$ cat config.mk
export PLATFORM = asap7
export DESIGN_NAME = param_serial_demux_flat
export DESIGN_NICKNAME = d
export VERILOG_FILES = /design/src/rtl/param_serial_demux_if.sv /design/src/rtl/param_serial_demux.sv /design/src/flat_wrapper.sv
export SDC_FILE = /design/constraint.sdc
export NUM_CORES = 1
export LEC_CHECK = 0
export BUFFER_PORTS_ARGS = -buffer_cell BUFx2_ASAP7_75t_R
export CAP_MARGIN = 20
export CORE_UTILIZATION = 45
export CORNER = WC
export CTS_CLUSTER_SIZE = 20
export DETAILED_ROUTE_END_ITERATION = 16
export PLACE_DENSITY = 0.67
export SYNTH_ARGS = -nofsm -noshare
export SYNTH_HDL_FRONTEND = slang
export SYNTH_SLANG_ARGS = --single-unit
$ cat constraint.sdc
# times in ps, capacitances in fF
create_clock -name clk -period 365 [get_ports clk]
set_clock_uncertainty 20 [all_clocks]
set_input_delay 54.75 -clock clk [delete_from_list [all_inputs] [get_ports clk]]
set_output_delay 54.75 -clock clk [all_outputs]
set_load 1 [all_outputs]
$ cat src/rtl/param_serial_demux_if.sv
// rtl/param_serial_demux_if.sv - serial line and decoded word bundle for param_serial_demux
interface param_serial_demux_if #(
  parameter int PORTS  = 4,
  parameter int DATA_W = 4
) ();
  localparam int PORT_W = $clog2(PORTS);

  logic              serIn;
  logic [DATA_W-1:0] out;
  logic              validOut;
  logic [PORT_W-1:0] activePort;
  logic              busy;
  logic              done;
  logic              error;
  logic [1:0]        errCode;

  // The demux samples the line and drives the decoded results.
  modport master (
    input  serIn,
    output out, validOut, activePort, busy, done, error, errCode
  );

  // A line driver / consumer pair sits on the other side.
  modport slave (
    output serIn,
    input  out, validOut, activePort, busy, done, error, errCode
  );
endinterface

$ cat src/rtl/param_serial_demux.sv
// rtl/param_serial_demux.sv - framed single-wire message demultiplexer with error classification
module param_serial_demux #(
  parameter int PORTS     = 4,
  parameter int DATA_W    = 4,
  parameter int LEN_W     = 4,
  parameter int PARITY_EN = 1
) (
  input  logic                 clk,
  input  logic                 rst,
  param_serial_demux_if.master bus
);
  localparam int PORT_W = $clog2(PORTS);

  // One down-counter serves every field; size it for the widest one.
  localparam int MAX_W  = (DATA_W > LEN_W) ? ((DATA_W > PORT_W) ? DATA_W : PORT_W)
                                           : ((LEN_W > PORT_W) ? LEN_W : PORT_W);
  localparam int CNT_W  = $clog2(MAX_W + 1);

  // Port count widened by one bit so PORTS itself is representable for the range check.
  localparam logic [PORT_W:0] PORTS_L = (PORT_W + 1)'(PORTS);

  localparam logic [2:0] S_IDLE = 3'd0;
  localparam logic [2:0] S_ADDR = 3'd1;
  localparam logic [2:0] S_LEN  = 3'd2;
  localparam logic [2:0] S_DATA = 3'd3;
  localparam logic [2:0] S_PAR  = 3'd4;
  localparam logic [2:0] S_STOP = 3'd5;

  logic [2:0]        state;
  logic [CNT_W-1:0]  bit_cnt;
  // One extra bit so a full-scale length field never wraps the word count.
  logic [LEN_W:0]    word_cnt;
  logic [PORT_W-1:0] addr_sh;
  logic [LEN_W-1:0]  len_sh;
  logic [DATA_W-1:0] word_sh;
  logic              par_acc;
  logic              par_err;
  logic              bad_port;

  logic [DATA_W-1:0] out_q;
  logic              valid_q;
  logic [PORT_W-1:0] port_q;
  logic              done_q;
  logic              error_q;
  logic [1:0]        code_q;

  logic [PORT_W-1:0] addr_next;
  logic [LEN_W-1:0]  len_next;
  logic [DATA_W-1:0] word_next;
  logic              last_bit;
  logic              last_word;
  logic [1:0]        stop_code;

  // Every field arrives MSB first, so each shift register takes the new bit at the bottom.
  assign addr_next = PORT_W'({addr_sh, bus.serIn});
  assign len_next  = LEN_W'({len_sh, bus.serIn});
  assign word_next = DATA_W'({word_sh, bus.serIn});
  assign last_bit  = (bit_cnt == '0);
  assign last_word = (word_cnt == '0);

  // Error classification at the stop bit: framing beats parity beats bad port.
  always_comb begin
    stop_code = 2'b00;
    if (!bus.serIn) begin
      stop_code = 2'b11;
    end else if (par_err) begin
      stop_code = 2'b10;
    end else if (bad_port) begin
      stop_code = 2'b01;
    end
  end

  // Frame walker: steps through the fields and raises the word and frame pulses.
  always_ff @(posedge clk or negedge rst) begin
    if (!rst) begin
      state    <= S_IDLE;
      bit_cnt  <= '0;
      word_cnt <= '0;
      addr_sh  <= '0;
      len_sh   <= '0;
      word_sh  <= '0;
      par_acc  <= 1'b0;
      par_err  <= 1'b0;
      bad_port <= 1'b0;
      out_q    <= '0;
      valid_q  <= 1'b0;
      port_q   <= '0;
      done_q   <= 1'b0;
      error_q  <= 1'b0;
      code_q   <= 2'b00;
    end else begin
      valid_q <= 1'b0;
      done_q  <= 1'b0;
      error_q <= 1'b0;
      case (state)
        S_IDLE: begin
          if (!bus.serIn) begin
            state   <= S_ADDR;
            bit_cnt <= CNT_W'(PORT_W - 1);
          end
        end
        S_ADDR: begin
          addr_sh <= addr_next;
          if (last_bit) begin
            port_q   <= addr_next;
            bad_port <= ({1'b0, addr_next} >= PORTS_L);
            state    <= S_LEN;
            bit_cnt  <= CNT_W'(LEN_W - 1);
          end else begin
            bit_cnt <= bit_cnt - CNT_W'(1);
          end
        end
        S_LEN: begin
          len_sh <= len_next;
          if (last_bit) begin
            word_cnt <= {1'b0, len_next};
            bit_cnt  <= CNT_W'(DATA_W - 1);
            par_acc  <= 1'b0;
            par_err  <= 1'b0;
            state    <= S_DATA;
          end else begin
            bit_cnt <= bit_cnt - CNT_W'(1);
          end
        end
        S_DATA: begin
          word_sh <= word_next;
          par_acc <= par_acc ^ bus.serIn;
          if (last_bit) begin
            // A frame to a nonexistent port is consumed silently; out keeps its old word.
            if (!bad_port) begin
              out_q   <= word_next;
              valid_q <= 1'b1;
            end
            bit_cnt <= CNT_W'(DATA_W - 1);
            if (last_word) begin
              state <= (PARITY_EN != 0) ? S_PAR : S_STOP;
            end else begin
              word_cnt <= word_cnt - (LEN_W + 1)'(1);
            end
          end else begin
            bit_cnt <= bit_cnt - CNT_W'(1);
          end
        end
        S_PAR: begin
          par_err <= (bus.serIn != par_acc);
          state   <= S_STOP;
        end
        S_STOP: begin
          // Always back to IDLE, so a zero stop bit is never taken as the next start bit.
          done_q  <= 1'b1;
          error_q <= (stop_code != 2'b00);
          code_q  <= stop_code;
          state   <= S_IDLE;
        end
        default: begin
          state <= S_IDLE;
        end
      endcase
    end
  end

  assign bus.out        = out_q;
  assign bus.validOut   = valid_q;
  assign bus.activePort = port_q;
  assign bus.busy       = (state != S_IDLE);
  assign bus.done       = done_q;
  assign bus.error      = error_q;
  assign bus.errCode    = code_q;
endmodule

$ cat src/flat_wrapper.sv
// flat-port wrapper written by rule: the top's interface ports become plain ports
module param_serial_demux_flat 
#(
  parameter int PORTS     = 4,
  parameter int DATA_W    = 4,
  parameter int LEN_W     = 4,
  parameter int PARITY_EN = 1
)
  (clk, rst, bus_serIn, bus_out, bus_validOut, bus_activePort, bus_busy, bus_done, bus_error, bus_errCode);
  param_serial_demux_if #(.PORTS(PORTS), .DATA_W(DATA_W)) bus_i ();
  input  logic clk;
  input  logic rst;
  input wire logic [$bits(bus_i.serIn)-1:0] bus_serIn;
  output wire logic [$bits(bus_i.out)-1:0] bus_out;
  output wire logic [$bits(bus_i.validOut)-1:0] bus_validOut;
  output wire logic [$bits(bus_i.activePort)-1:0] bus_activePort;
  output wire logic [$bits(bus_i.busy)-1:0] bus_busy;
  output wire logic [$bits(bus_i.done)-1:0] bus_done;
  output wire logic [$bits(bus_i.error)-1:0] bus_error;
  output wire logic [$bits(bus_i.errCode)-1:0] bus_errCode;
  assign bus_i.serIn = bus_serIn;
  assign bus_out = bus_i.out;
  assign bus_validOut = bus_i.validOut;
  assign bus_activePort = bus_i.activePort;
  assign bus_busy = bus_i.busy;
  assign bus_done = bus_i.done;
  assign bus_error = bus_i.error;
  assign bus_errCode = bus_i.errCode;
  param_serial_demux #(.PORTS(PORTS), .DATA_W(DATA_W), .LEN_W(LEN_W), .PARITY_EN(PARITY_EN)) u_core (.clk(clk), .rst(rst), .bus(bus_i));
endmodule
Yosys cells after proc, flatten, opt, wreduce, memory -nomap -nowiden
Cells that the tools add are included.
{"block": "totals", "register_bits": 31, "latchBits": 0, "mem_bits_rw": 0, "romBits": 0, "memories": 0}
{"block": "op_classes", "add_sub_neg": 2, "n_mul": 0, "n_div": 0, "n_lt_le_gt_ge": 0, "n_eq_ne": 12, "shift": 0, "mux": 21, "bitwise_logic": 1, "n_reduce_logical": 16}
{"cell": "3-bit 2-to-1 mux", "n": 6}
{"cell": "5-bit 2-to-1 mux", "n": 3}
{"cell": "3-bit case mux with 5 select lines", "n": 1}
{"cell": "5-bit case mux with 2 select lines", "n": 1}
{"cell": "2-bit AND reduction", "n": 5}
{"cell": "2-bit by 1-bit != test with 1-bit output, second input constant", "n": 4}
{"cell": "2-bit nonzero test", "n": 4}
{"cell": "3-bit by 2-bit == test with 1-bit output, second input constant", "n": 2}
{"cell": "3-bit == test, second input constant", "n": 2}
{"cell": "3-bit logical NOT", "n": 2}
{"cell": "3-bit case mux with 2 select lines", "n": 1}
{"cell": "5-bit logical NOT", "n": 1}
{"cell": "1-bit 2-to-1 mux", "n": 5}
{"cell": "5-bit AND reduction", "n": 1}
{"cell": "5-bit by 1-bit subtractor with 5-bit output, second input constant", "n": 1}
{"cell": "2-bit 2-to-1 mux", "n": 2}
{"cell": "2-bit != test, second input constant", "n": 2}
{"cell": "1-bit case mux with 2 select lines", "n": 2}
{"cell": "4-bit AND reduction", "n": 1}
{"cell": "3-bit by 1-bit == test with 1-bit output, second input constant", "n": 1}
{"cell": "3-bit nonzero test", "n": 1}
{"cell": "3-bit OR reduction", "n": 1}
{"cell": "3-bit by 1-bit subtractor with 3-bit output, second input constant", "n": 1}
{"cell": "1-bit != test", "n": 1}
{"cell": "1-bit XOR", "n": 1}

Longest topological paths before layout
Gate-level depths: netlist of run 1.
{"block": "depth", "ltp_word": 4, "ltp_mapped": 6, "ltp_nobuf": 5}

Worst setup path before layout of run 1
OpenSTA, ideal clock, no wires.
{"block": "synth_timing", "path_type": "register to register", "startpoint": "register u_core.bit_cnt[0]", "endpoint": "register u_core.word_cnt[1]", "arrival_time_ps": 298.1, "t_required_ps": 303.2, "setup_slack_ps": 5.1, "stages_incl_launch_ff": 6, "path_cell_list": "DFFASRHQNx1 -> AND2x4 -> AND4x1 -> BUFx6f -> OA211x2 -> OAI22x1"}
{"block": "synth_via", "elab_chain_len": 3, "elab_cells_between_ends": 4}
{"item": "start: declaration", "line": "param_serial_demux.sv:30", "source": "logic [CNT_W-1:0] bit_cnt;"}
{"item": "start signal: assignment", "line": "param_serial_demux.sv:99", "source": "bit_cnt <= CNT_W'(PORT_W - 1);"}
{"item": "start signal: assignment", "line": "param_serial_demux.sv:108", "source": "bit_cnt <= CNT_W'(LEN_W - 1);"}
{"item": "start signal: assignment", "line": "param_serial_demux.sv:110", "source": "bit_cnt <= bit_cnt - CNT_W'(1);"}
{"item": "3-bit logical NOT (*)", "line": "param_serial_demux.sv:58", "source": "assign last_bit = (bit_cnt == '0);"}
{"item": "2-bit by 1-bit != test with 1-bit output (no line)"}
{"item": "4-bit AND reduction (no line) (*)"}
{"item": "end signal: assignment", "line": "param_serial_demux.sv:116", "source": "word_cnt <= {1'b0, len_next};"}
{"item": "end signal: assignment", "line": "param_serial_demux.sv:138", "source": "word_cnt <= word_cnt - (LEN_W + 1)'(1);"}
{"item": "end: declaration", "line": "param_serial_demux.sv:32", "source": "logic [LEN_W:0] word_cnt;"}
Mark *: on every way between the ends. The rest lies on a longest branch, timed or not.
A chain may end at the register's enable or synchronous reset.

Worst setup path after layout of run 1
{"block": "layout_timing", "startpoint": "register u_core.state[0]", "endpoint": "output port bus_busy"}
{"block": "layout_via", "elab_chain_len": 1}
{"item": "start: declaration", "line": "param_serial_demux.sv:29", "source": "logic [2:0] state;"}
{"item": "start signal: assignment", "line": "param_serial_demux.sv:136", "source": "state <= (PARITY_EN != 0) ? S_PAR : S_STOP;"}
{"item": "3-bit nonzero test", "line": "param_serial_demux.sv:165", "source": "assign bus.busy = (state != S_IDLE);"}
{"item": "end: declaration", "line": "flat_wrapper.sv:17", "source": "output wire logic [$bits(bus_i.busy)-1:0] bus_busy;"}
Every way passes these cells.

==> results.md, run 1 <==
* Distinct cell type count after synthesis at 32
* Start point of the critical path: u_core.state[0]$_DFFE_PN0P_
* Synthesis-to-layout area growth at 27.8%
* Count of nets left with antenna violations after detail routing at 0
* Async set-or-reset flop fraction in the synthesized netlist at 1.00
* Relative contribution of combinational cells to total power at 0.533
* Violations in the final reports: negative setup slack
* Unrepaired setup endpoints after global routing: true
* Grt total ovfl at 0
* CTS tree: done
* TritonCTS sink count at 31
* Sequential area share after synthesis at 0.497
* Clock insertion delay at the later pin of the skew report at between 70 and 80 ps
* DRT Pass-1 Iters at 3
* Via count of the first global-routing pass at roughly 1,600
* Fin worst setup slack at -9.64 ps
* Maximum number of pins on one net before global-route repair at 32
* Max Clk Rate at about 2.7 GHz
* Final count of pins violating max slew at 0
* Count of antenna diodes in the layout at 0
* Area enclosed by the die boundary at ~86 µm²
* HPWL after detailed placement at about 300 µm
* Share of post-route cells with drive strength above 1 at 0.371
* Logic depth of the worst register-to-register path at 6
* Kind of end point of the critical path: primary output
* Reg-to-reg critical path startpoint: u_core.state[1]$_DFFE_PN0P_
* Global-route wire length before repair at a little over 700 µm
* Register bit count reported by yosys at 31
* Standby leakage power at between 200 and 300 nW
* DRC violation count after routing at 0
* Core outline area at between 50 and 60 µm²
* Boundary Pins at 15
* Yosys synthesis warning count at 1
* Avg Vias per Cell at slightly below 6
* Number of violations reported at the end of detailed-routing iteration 0 at 28
* Worst-Margin Slew at approximately 210 ps
* Sw power at approximately 0.16 mW
* Number of instances in the synthesized netlist at 160
* Final routed wire length divided by cell count at 1.46 µm
* # rows at 26
* Internal portion of total power at approximately 0.27 mW
* Worst hold slack at roughly 11 ps
* Via count at between 1,500 and 2,000
* Cell at the root of the clock tree: BUFx2
* H-tree Lvls at 2
* CTS max path bufs at 2
* Clk pwr share at 0.122
* Sw frac at 0.368
* CP Launch Type: register
* Cell count after placement at between 200 and 300
* Register share of total power at 0.345
* Routability congestion estimate from global placement at 0.526
* # nets final at 235
* Total power density per cell area at between 10,000 and 15,000 nW/µm²
* Headroom to the max-slew limit at 0.345
* Final number of hold-violating endpoints at 0
* Post-CTS clock slew at the launch and capture registers of the worst setup and hold paths at approximately 45 ps
* Max-cap viol count at 0
* Number of CTS-inserted buffers at 5
* Worst min-delay path class: in -> async
* Crit Path Class: reg -> out
* Total of endpoints with negative setup slack in the final report at 4
* Maximum vdd ir drop at between 2000 and 3000 µV
* Required time of the critical path at 290 ps
* Mean area per synthesized cell at roughly 0.15 µm²
* Dominant synthesized flop cell: DFFASRHQNx1
* Count of filler cells inserted in the layout at 275
* Total Wirelength at slightly above 400 µm
* Run status: finished, violations left
* Final worst path period share at 1.03
* Combined global-route utilization of all metal layers at 0.0655
* Biggest fanout along the worst timing path at 4
* Crit path DAT at 300 ps
* Layout Cells excl Fill at around 280
* Shortest clock period the worst path allows after layout at 375 ps
* Cell Area, Synth at between 20 and 25 µm²
* Port bufs at 14
* Minimum setup slack after placement at -0.103 ps
* Setup Total Neg Slack at -21.9 ps
* Die width at ~9.2 µm
* Starting utilization of the core area at 0.469
* Y dimension of the die at just over 9 µm
per-layer routing:
| metal | vias up | wire (µm) | GRT usage |
|---|---|---|---|
| M1 | 642 | - | - |
| M7 | - | 0 | 0 |
| M4 | 13 | 28 | 0.0208 |
| M5 | 0 | 10 | 0.0202 |
| M2 | 917 | 160 | 0.150 |
| M6 | 0 | 0 | 0 |
| M3 | 76 | 215 | 0.129 |
cell usage after synthesis, drive strengths merged, types with 2 or more instances:
master     count  area share
AND2          10       0.039
AND3          11       0.041
AND4           5       0.023
AO21          10       0.037
AOI21          9       0.044
AOI211         2       0.015
BUF            9       0.036
DFFASRHQN     31        0.50
INV           27       0.054
NAND2         11       0.041
NOR2           3       0.011
NOR3           2       0.014
OA21          11       0.048
OAI21          2      0.0099
OAI22          3       0.019
OR3            3       0.011
OR4            3       0.013
metrics by stage:
stage	utilization	total power, mW	instance area, µm²
2_1_floorplan	-	0.318	24.9
3_3_place_gp	0.563	0.357	28.4
3_5_place_dp	0.563	0.361	28.4
4_1_cts	0.589	0.421	29.7
5_1_grt	0.599	0.447	30.2
6_report	0.599	0.428	30.2
cells in the final DEF, fill, tap and decap left out, types with 7 or more instances in the layout:
master / instances
AND2x2: 7
AND3x1: 10
AO21x1: 10
AOI21x1: 9
BUFx2: 38
BUFx3: 7
DFFASRHQNx1: 31
INVx1: 23
NAND2x1: 10
OA21x2: 11
TIEHIx1: 31
power groups by stage:
stage | clock, mW | combinational (mW) | sequential, mW
2_1_floorplan | 0 | 0.169 | 0.149
3_3_place_gp | 0 | 0.208 | 0.149
3_5_place_dp | 0 | 0.211 | 0.150
4_1_cts | 0.0533 | 0.221 | 0.147
5_1_grt | 0.0554 | 0.241 | 0.151
6_report | 0.0523 | 0.228 | 0.148
flip-flops by register name (all words and copies together) (netlist names):
name,count
u_core.addr_sh,1
u_core.bit_cnt,3
u_core.bus.activePort,2
u_core.bus.done,1
u_core.bus.errCode,2
u_core.bus.error,1
u_core.bus.out,4
u_core.bus.validOut,1
u_core.len_sh,3
u_core.par_acc,1
u_core.par_err,1
u_core.state,3
u_core.word_cnt,5
u_core.word_sh,3
final timing paths:
kind,slack [ps],end
hold reg to reg,63,u_core.bus.activePort[1]$_DFFE_PN0P_
hold / removal,11,u_core.bus.done$_DFF_PN0_
setup / recovery,-10,bus_busy
max in group asynchronous,258,u_core.state[1]$_DFFE_PN0P_
min in group clk,22,u_core.bus.error$_DFF_PN0_
setup reg to reg,-6,u_core.word_cnt[3]$_DFFE_PN0P_
worst max-delay path, cell delays in order, from the launching register on:
cell and delay (ps):
DFFASRHQNx1 111, BUFx3 39, AND3x1 35, INVx1 13, BUFx3 27
layout make-up:
cell class	instances	area (µm²)	area share
tap	52	1.52	0.0502
multi-input combinational	92	9.94	0.329
sequential	31	11.8	0.389
tie	31	1.36	0.0449
clock buffer	7	0.744	0.0246
timing repair buffer	44	3.60	0.119
inverter	27	1.28	0.0425
cells by family (layout without fill, tap and decap cells):
| family | count (synthesis) | after routing | share of synthesized area |
|---|---|---|---|
| AND/OR/NAND/NOR | 51 | 51 | 0.217 |
| AO/OA/AOI/OAI | 40 | 40 | 0.188 |
| buffers and inverters | 36 | 78 | 0.0901 |
| flip-flops | 31 | 31 | 0.497 |
| other | 1 | 31 | 0.00185 |
| XOR/XNOR | 1 | 1 | 0.00679 |
what timing repair did:
item	CTS	global route
hold buffers	2	0
endpoints found under the hold margin	32	0
setup endpoints to repair	3	16
gates cloned	0	0
resized for setup	3	12
setup buffers	5	2
pin swaps	0	6
No activity file was read; power rests on OpenSTA's default activity.
==> run 2: changes to the inputs <==
--- a/config.mk
+++ b/config.mk
@@ -7,11 +7,10 @@
 export LEC_CHECK = 0
 export BUFFER_PORTS_ARGS = -buffer_cell BUFx2_ASAP7_75t_R
 export CAP_MARGIN = 20
-export CORE_UTILIZATION = 45
+export CORE_UTILIZATION = 30
 export CORNER = WC
 export CTS_CLUSTER_SIZE = 20
 export DETAILED_ROUTE_END_ITERATION = 16
-export PLACE_DENSITY = 0.67
 export SYNTH_ARGS = -nofsm -noshare
 export SYNTH_HDL_FRONTEND = slang
 export SYNTH_SLANG_ARGS = --single-unit
==> run 2 against run 1 <==
Effect of this change:
- the run still ends with negative setup slack unresolved
- cell area increased by 2.5%
- sequential power about the same
- sequential share of layout area decreased by 0.94 points
- final cell count increased by 7.4%
- setup slack improved by 3.7 ps
- via count increased by 1.8%
- first-iteration DRC count increased by 39%
- maximum frequency increased by 0.99%
- register-to-register slack about the same
- critical path depth increased by 2
- power increased by 1.4%
- global-route usage decreased by 1.8 points
- largest cell class unchanged
- largest power group unchanged
- highest routed layer unchanged
==> results.md, run 2 (synthesized netlist as in run 1, its figures left out) <==
* Shortest clock period the worst path allows after layout at 371 ps
* Most common library cell in the layout ignoring fill and taps: BUFx2
* # nets final at 243
* DRT M2 WL at 176 µm
* Kind of end point of the critical path: register
* Die width at 10.9 µm
* Post-CTS clock slew at the launch and capture registers of the worst setup and hold paths at ~55 ps
* HPWL after detailed placement at approximately 310 µm
* M3 wire length at 215 µm
* Combined buffer and inverter count along the critical path at 3
* Max-cap viol count at 0
* Final worst path period share at 1.02
* Area enclosed by the die boundary at between 100 and 150 µm²
* Maximum vdd ir drop at ~2700 µV
* Number of flip-flops under the largest register name at 5
* Worst-Margin Slew at 204 ps
* CTS max path bufs at 2
* Highest cell delay on the worst timing path at 111 ps
* # rows at 32
* Count of nets left with antenna violations after detail routing at 0
* Headroom to the max-slew limit at 0.364
* Final routed wire length divided by cell count at ~1.4 µm
* Global-route wire length before repair at about 740 µm
* Share of post-route cells with drive strength above 1 at 0.386
* Critical Path, Cell by Cell: BUFx3 > BUFx6f > OR3x1 > BUFx3 > OAI21x1 > AO32x1
* Final count of pins violating max slew at 0
* Most numerous cell on the critical path: BUFx3
* Layout Cells excl Fill at roughly 300
* Count of antenna diodes in the layout at 0
* Total of endpoints with negative setup slack in the final report at 4
* Avg Vias per Cell at approximately 5.5
* Crit path DAT at approximately 400 ps
* Port bufs at 14
* Biggest fanout along the worst timing path at 6
* Via count of the first global-routing pass at ~1,600
* Required time of the critical path at roughly 390 ps
* Total Wirelength at around 430 µm
* Fin worst setup slack at -5.97 ps
* Routability congestion estimate from global placement at approximately 0.52
* TritonCTS sink count at 31
* Unrepaired setup endpoints after global routing: true
* Crit Path Class: reg -> reg
* DRC violation count after routing at 0
* Critical path depth at 6
* Leading cell types in the layout, fill and taps excluded: 44 x BUFx2, 31 x DFFASRHQNx1, 31 x TIEHIx1
* Starting utilization of the core area at 0.311
* Y dimension of the die at approximately 11 µm
* Logic depth of the worst register-to-register path at 6
* Worst-path cell with the longest stage delay: DFFASRHQNx1
* Setup Total Neg Slack at -13.2 ps
* M4 routed WL at 27 µm
* Kind of cell with the highest combined delay on the critical path: flip-flops
* CTS tree: done
* Max Clk Rate at between 2 and 3 GHz
* Worst min-delay path class: in -> async
* Number of violations reported at the end of detailed-routing iteration 0 at 39
* Core outline area at 76.0 µm²
* Violations in the final reports: negative setup slack
* Cell count after placement at between 200 and 300
* Number of CTS-inserted buffers at 5
* Grt total ovfl at 0
* Run status: finished, violations left
* Final core utilization at 0.407
* Total power density per cell area at ~14,000 nW/µm²
* Combined global-route utilization of all metal layers at 0.0476
* Synthesis-to-layout area growth at 30.9%
* Via count at roughly 1,700
* Clock insertion delay at the later pin of the skew report at a little under 80 ps
* Register ranked first by flip-flop count: u_core.word_cnt
* DRT Pass-1 Iters at 3
* Maximum number of pins on one net before global-route repair at 32
* Standby leakage power at between 200 and 300 nW
* Final number of hold-violating endpoints at 0
* CP Launch Type: register
* Boundary Pins at 15
* H-tree Lvls at 2
* Cell at the root of the clock tree: BUFx2
[run 2: changes by cell type in the layout (fill, tap and decap cells not counted)]
| cell | previous run | this run |
|---|---|---|
| INVx2 | 2 | 3 |
| OR4x2 | 1 | 0 |
| BUFx2 | 38 | 44 |
| AND2x2 | 7 | 9 |
| AND4x1 | 1 | 2 |
| BUFx8 | 1 | 0 |
| AND2x4 | 3 | 1 |
| AND4x2 | 4 | 3 |
| INVx3 | 1 | 0 |
| BUFx6f | 4 | 3 |
| INVx4 | 1 | 3 |
| BUFx3 | 7 | 10 |
| OR4x1 | 2 | 3 |
[run 2: final timing paths]
check                      slack, ps                           endpoint                          start
max in group asynchronous        263        u_core.state[0]$_DFFE_PN0P_                            rst
min in group clk                  17         u_core.bus.error$_DFF_PN0_                      bus_serIn
setup / recovery                  -6     u_core.word_cnt[3]$_DFFE_PN0P_    u_core.state[0]$_DFFE_PN0P_
setup reg to reg                  -6     u_core.word_cnt[3]$_DFFE_PN0P_    u_core.state[0]$_DFFE_PN0P_
hold reg to reg                   59      u_core.bus.out[3]$_DFFE_PN0P_  u_core.word_sh[2]$_DFFE_PN0P_
hold / removal                     7  u_core.bus.errCode[0]$_DFFE_PN0P_                            rst
[run 2: final cells by class]
class	instances	area (µm²)
Clock buffer	6	0.569
Clock inverter	2	0.175
Fill cell	407	45.1
Inverter	27	1.27
Multi-Input combinational cell	92	9.80
Sequential cell	31	11.8
Tap cell	64	1.87
Tie cell	31	1.36
Timing Repair Buffer	52	4.16
[run 2: layer usage]
layer,track usage,part of all wire
M2,0.109,0.41
M3,0.0916,0.50
M4,0.0174,0.063
M5,0.0142,0.023
M6,0,0
M7,0,0
[run 2: worst register-to-register path: cells and delay by family, from the launching register on]
kind | cells | stage delay, ps
AND/OR/NAND/NOR | 1 | 50
AO/OA/AOI/OAI | 2 | 56
buffers and inverters | 3 | 109
flip-flops | 1 | 111
[run 2: timing repair]
action	4_1_cts	5_1_grt
endpoints found under the setup margin	2	12
hold buffers	2	0
endpoints found under the hold margin	32	0
setup buffers	10	0
pin swaps	4	3
resized for setup	6	2
[run 2: stage by stage]
stage / hold slack, ps / cell area, µm² / total power, mW / setup slack [ps]
finish: 7.01 / 30.9 / 0.434 / -5.97
global route: 14.2 / 30.9 / 0.451 / -12.2
CTS: 10.6 / 30.9 / 0.434 / -0.272
detailed placement: 64.7 / 29.1 / 0.368 / 4.24
global placement: 64.4 / 29.1 / 0.366 / 6.26
floorplan: 6.50 / 24.9 / 0.318 / 5.13
[run 2: report_power, final]
part	leakage (nW)	internal [mW]	total, mW	switching [mW]
clock network	11.8	0.0222	0.0517	0.0295
logic	206	0.129	0.236	0.107
registers	73.5	0.120	0.147	0.0265
total	291	0.271	0.434	0.163
==> run 3: changes to the inputs <==
--- a/config.mk
+++ b/config.mk
@@ -7,10 +7,12 @@
 export LEC_CHECK = 0
 export BUFFER_PORTS_ARGS = -buffer_cell BUFx2_ASAP7_75t_R
 export CAP_MARGIN = 20
-export CORE_UTILIZATION = 30
+export CORE_UTILIZATION = 50
 export CORNER = WC
 export CTS_CLUSTER_SIZE = 20
 export DETAILED_ROUTE_END_ITERATION = 16
+export PLACE_DENSITY = 0.73
+export SLEW_MARGIN = 15
 export SYNTH_ARGS = -nofsm -noshare
 export SYNTH_HDL_FRONTEND = slang
 export SYNTH_SLANG_ARGS = --single-unit
==> run 3 against run 2 <==
Effect of this change:
- clock-buffer cell count rose by 1
- the flow still finishes with violations (negative setup slack)
- combinational power fell by 8%
- first-iteration DRC count fell by 51%
- critical path depth fell by 2
==> results.md, run 3 (synthesized netlist as in run 1, its figures left out) <==
* Fin worst setup slack at -13.6 ps
* Share of post-route cells with drive strength above 1 at 0.361
* Multi-input gate area at around 10 µm²
* Total power density per cell area at about 14,000 nW/µm²
* M3 wire length at 210 µm
* H-tree Lvls at 2
* Maximum vdd ir drop at between 2000 and 3000 µV
* Unrepaired setup endpoints after global routing: true
* Routability congestion estimate from global placement at 0.506
* Leading cell types in the layout, fill and taps excluded: 39 x BUFx2, 31 x DFFASRHQNx1, 31 x TIEHIx1
* Final number of hold-violating endpoints at 0
* Most common library cell in the layout ignoring fill and taps: BUFx2
* Grt total ovfl at 0
* Starting utilization of the core area at 0.515
* DRT Pass-1 Iters at 4
* TritonCTS sink count at 31
* Critical R2R Capture: u_core.bus.activePort[1]$_DFFE_PN0P_
* Headroom to the max-slew limit at 0.354
* Run status: finished, violations left
* Synthesis-to-layout area growth at 25.8%
* Biggest fanout along the worst timing path at 6
* Maximum number of pins on one net before global-route repair at 32
* Reg2reg setup slack at roughly 2.1 ps
* Kind of end point of the critical path: primary output
* Number of CTS-inserted buffers at 5
* Worst-Margin Slew at roughly 210 ps
* Start point of the critical path: u_core.state[2]$_DFFE_PN0P_
* CTS tree: done
* Global-route wire length before repair at 670 µm
* Y dimension of the die at ~9 µm
* Minimum setup slack after placement at roughly 0.35 ps
* Max Clk Rate at approximately 2.6 GHz
* Core outline area at roughly 46 µm²
* Crit Path Class: reg -> out
* # nets final at roughly 230
* Count of antenna diodes in the layout at 0
* M4 routed WL at 30 µm
* Number of violations reported at the end of detailed-routing iteration 0 at 19
* Clock insertion delay at the later pin of the skew report at between 70 and 80 ps
* DRC violation count after routing at 0
* CTS max path bufs at 2
* Setup Total Neg Slack at -13.6 ps
* Port bufs at 14
* Via count at 1,647
* Boundary Pins at 15
* # rows at 25
* DRT M2 WL at 152 µm
* Number of flip-flops under the largest register name at 5
* Area enclosed by the die boundary at 78.8 µm²
* Via count of the first global-routing pass at 1,509
* Worst min-delay path class: in -> async
* Sum of internal, switching and leakage power at approximately 0.42 mW
* Crit path DAT at approximately 300 ps
* Count of nets left with antenna violations after detail routing at 0
* Footprint of the flip-flops and latches at around 12 µm²
* Final count of pins violating max slew at 0
* Standby leakage power at between 200 and 300 nW
* Die width at approximately 9 µm
* Register ranked first by flip-flop count: u_core.word_cnt
* Cell at the root of the clock tree: BUFx2
* Shortest clock period the worst path allows after layout at 379 ps
* CP Launch Type: register
* Combined global-route utilization of all metal layers at 0.0675
* HPWL after detailed placement at between 300 and 400 µm
* Total Wirelength at roughly 400 µm
* Reg-to-reg critical path startpoint: u_core.state[2]$_DFFE_PN0P_
* Count of filler cells inserted in the layout at 249
* Post-CTS clock slew at the launch and capture registers of the worst setup and hold paths at just under 50 ps
* Violations in the final reports: negative setup slack
* Final worst path period share at 1.04
* Destination of the critical timing path: bus_busy
* Total of endpoints with negative setup slack in the final report at 1
* Max-cap viol count at 0
* Logic depth of the worst register-to-register path at 6
* Final routed wire length divided by cell count at ~1.4 µm
* Avg Vias per Cell at 5.88
* Required time of the critical path at 290 ps
==> run 3: cell types whose count changed in the layout (fill, tap and decap cells not counted), sizes merged <==
cell	change
BUF	-10
INV	-1
==> run 3: how the worst min path moves through the flow <==
stage               depth (start not counted)  slack [ps]                                 to
floorplan                                   0           7      u_core.addr_sh[0]$_DFFE_PN0P_
global placement                            1          64  u_core.bus.errCode[1]$_DFFE_PN0P_
detailed placement                          1          65  u_core.bus.errCode[1]$_DFFE_PN0P_
CTS                                         2          12  u_core.bus.errCode[0]$_DFFE_PN0P_
global route                                2          12  u_core.bus.errCode[0]$_DFFE_PN0P_
finish                                      2          10  u_core.bus.errCode[0]$_DFFE_PN0P_
==> run 3: per-stage QoR <==
step                 util  instance area [µm²]  std cells  hold WS, ps
CTS                 0.639                 29.3        277         11.8
global placement    0.612                 28.1        264         64.1
finish              0.648                 29.7        280         9.68
floorplan               -                 24.9        190         6.50
global route        0.648                 29.7        280         12.2
detailed placement  0.612                 28.1        264         65.5
==> run 3: power by group <==
group / internal, mW / leakage (nW) / switching (mW)
registers: 0.120 / 73.5 / 0.0270
clock network: 0.0280 / 13.3 / 0.0266
logic: 0.115 / 193 / 0.103
total: 0.263 / 280 / 0.156
==> run 3: timing repair <==
item | CTS | global route
setup buffers | 3 | 3
hold buffers | 2 | 0
setup endpoints to repair | 6 | 11
endpoints found under the hold margin | 32 | 0
pin swaps | 0 | 2
gates resized for setup | 2 | 6
==> run 3: layout make-up <==
| cell class | instances | area share |
|---|---|---|
| clock inverter | 1 | 0.00245 |
| clock buffer | 7 | 0.0250 |
| tap | 50 | 0.0490 |
| tie | 31 | 0.0456 |
| timing repair buffer | 41 | 0.110 |
| sequential | 31 | 0.395 |
| multi-input combinational | 92 | 0.330 |
| inverter | 27 | 0.0426 |
==> run 3: metal layers <==
layer,share of wire,vias to the layer above,GRT usage
M1,-,637,-
M2,0.38,918,0.138
M3,0.52,79,0.146
M4,0.074,13,0.0217
M5,0.025,0,0.0227
M6,0,0,0
M7,0,-,0
==> run 3: worst max-delay path, stage by stage (launching register included) <==
cell         delay (ps)
DFFASRHQNx1         112
BUFx6f               39
AND3x1               37
INVx1                13
BUFx3                26
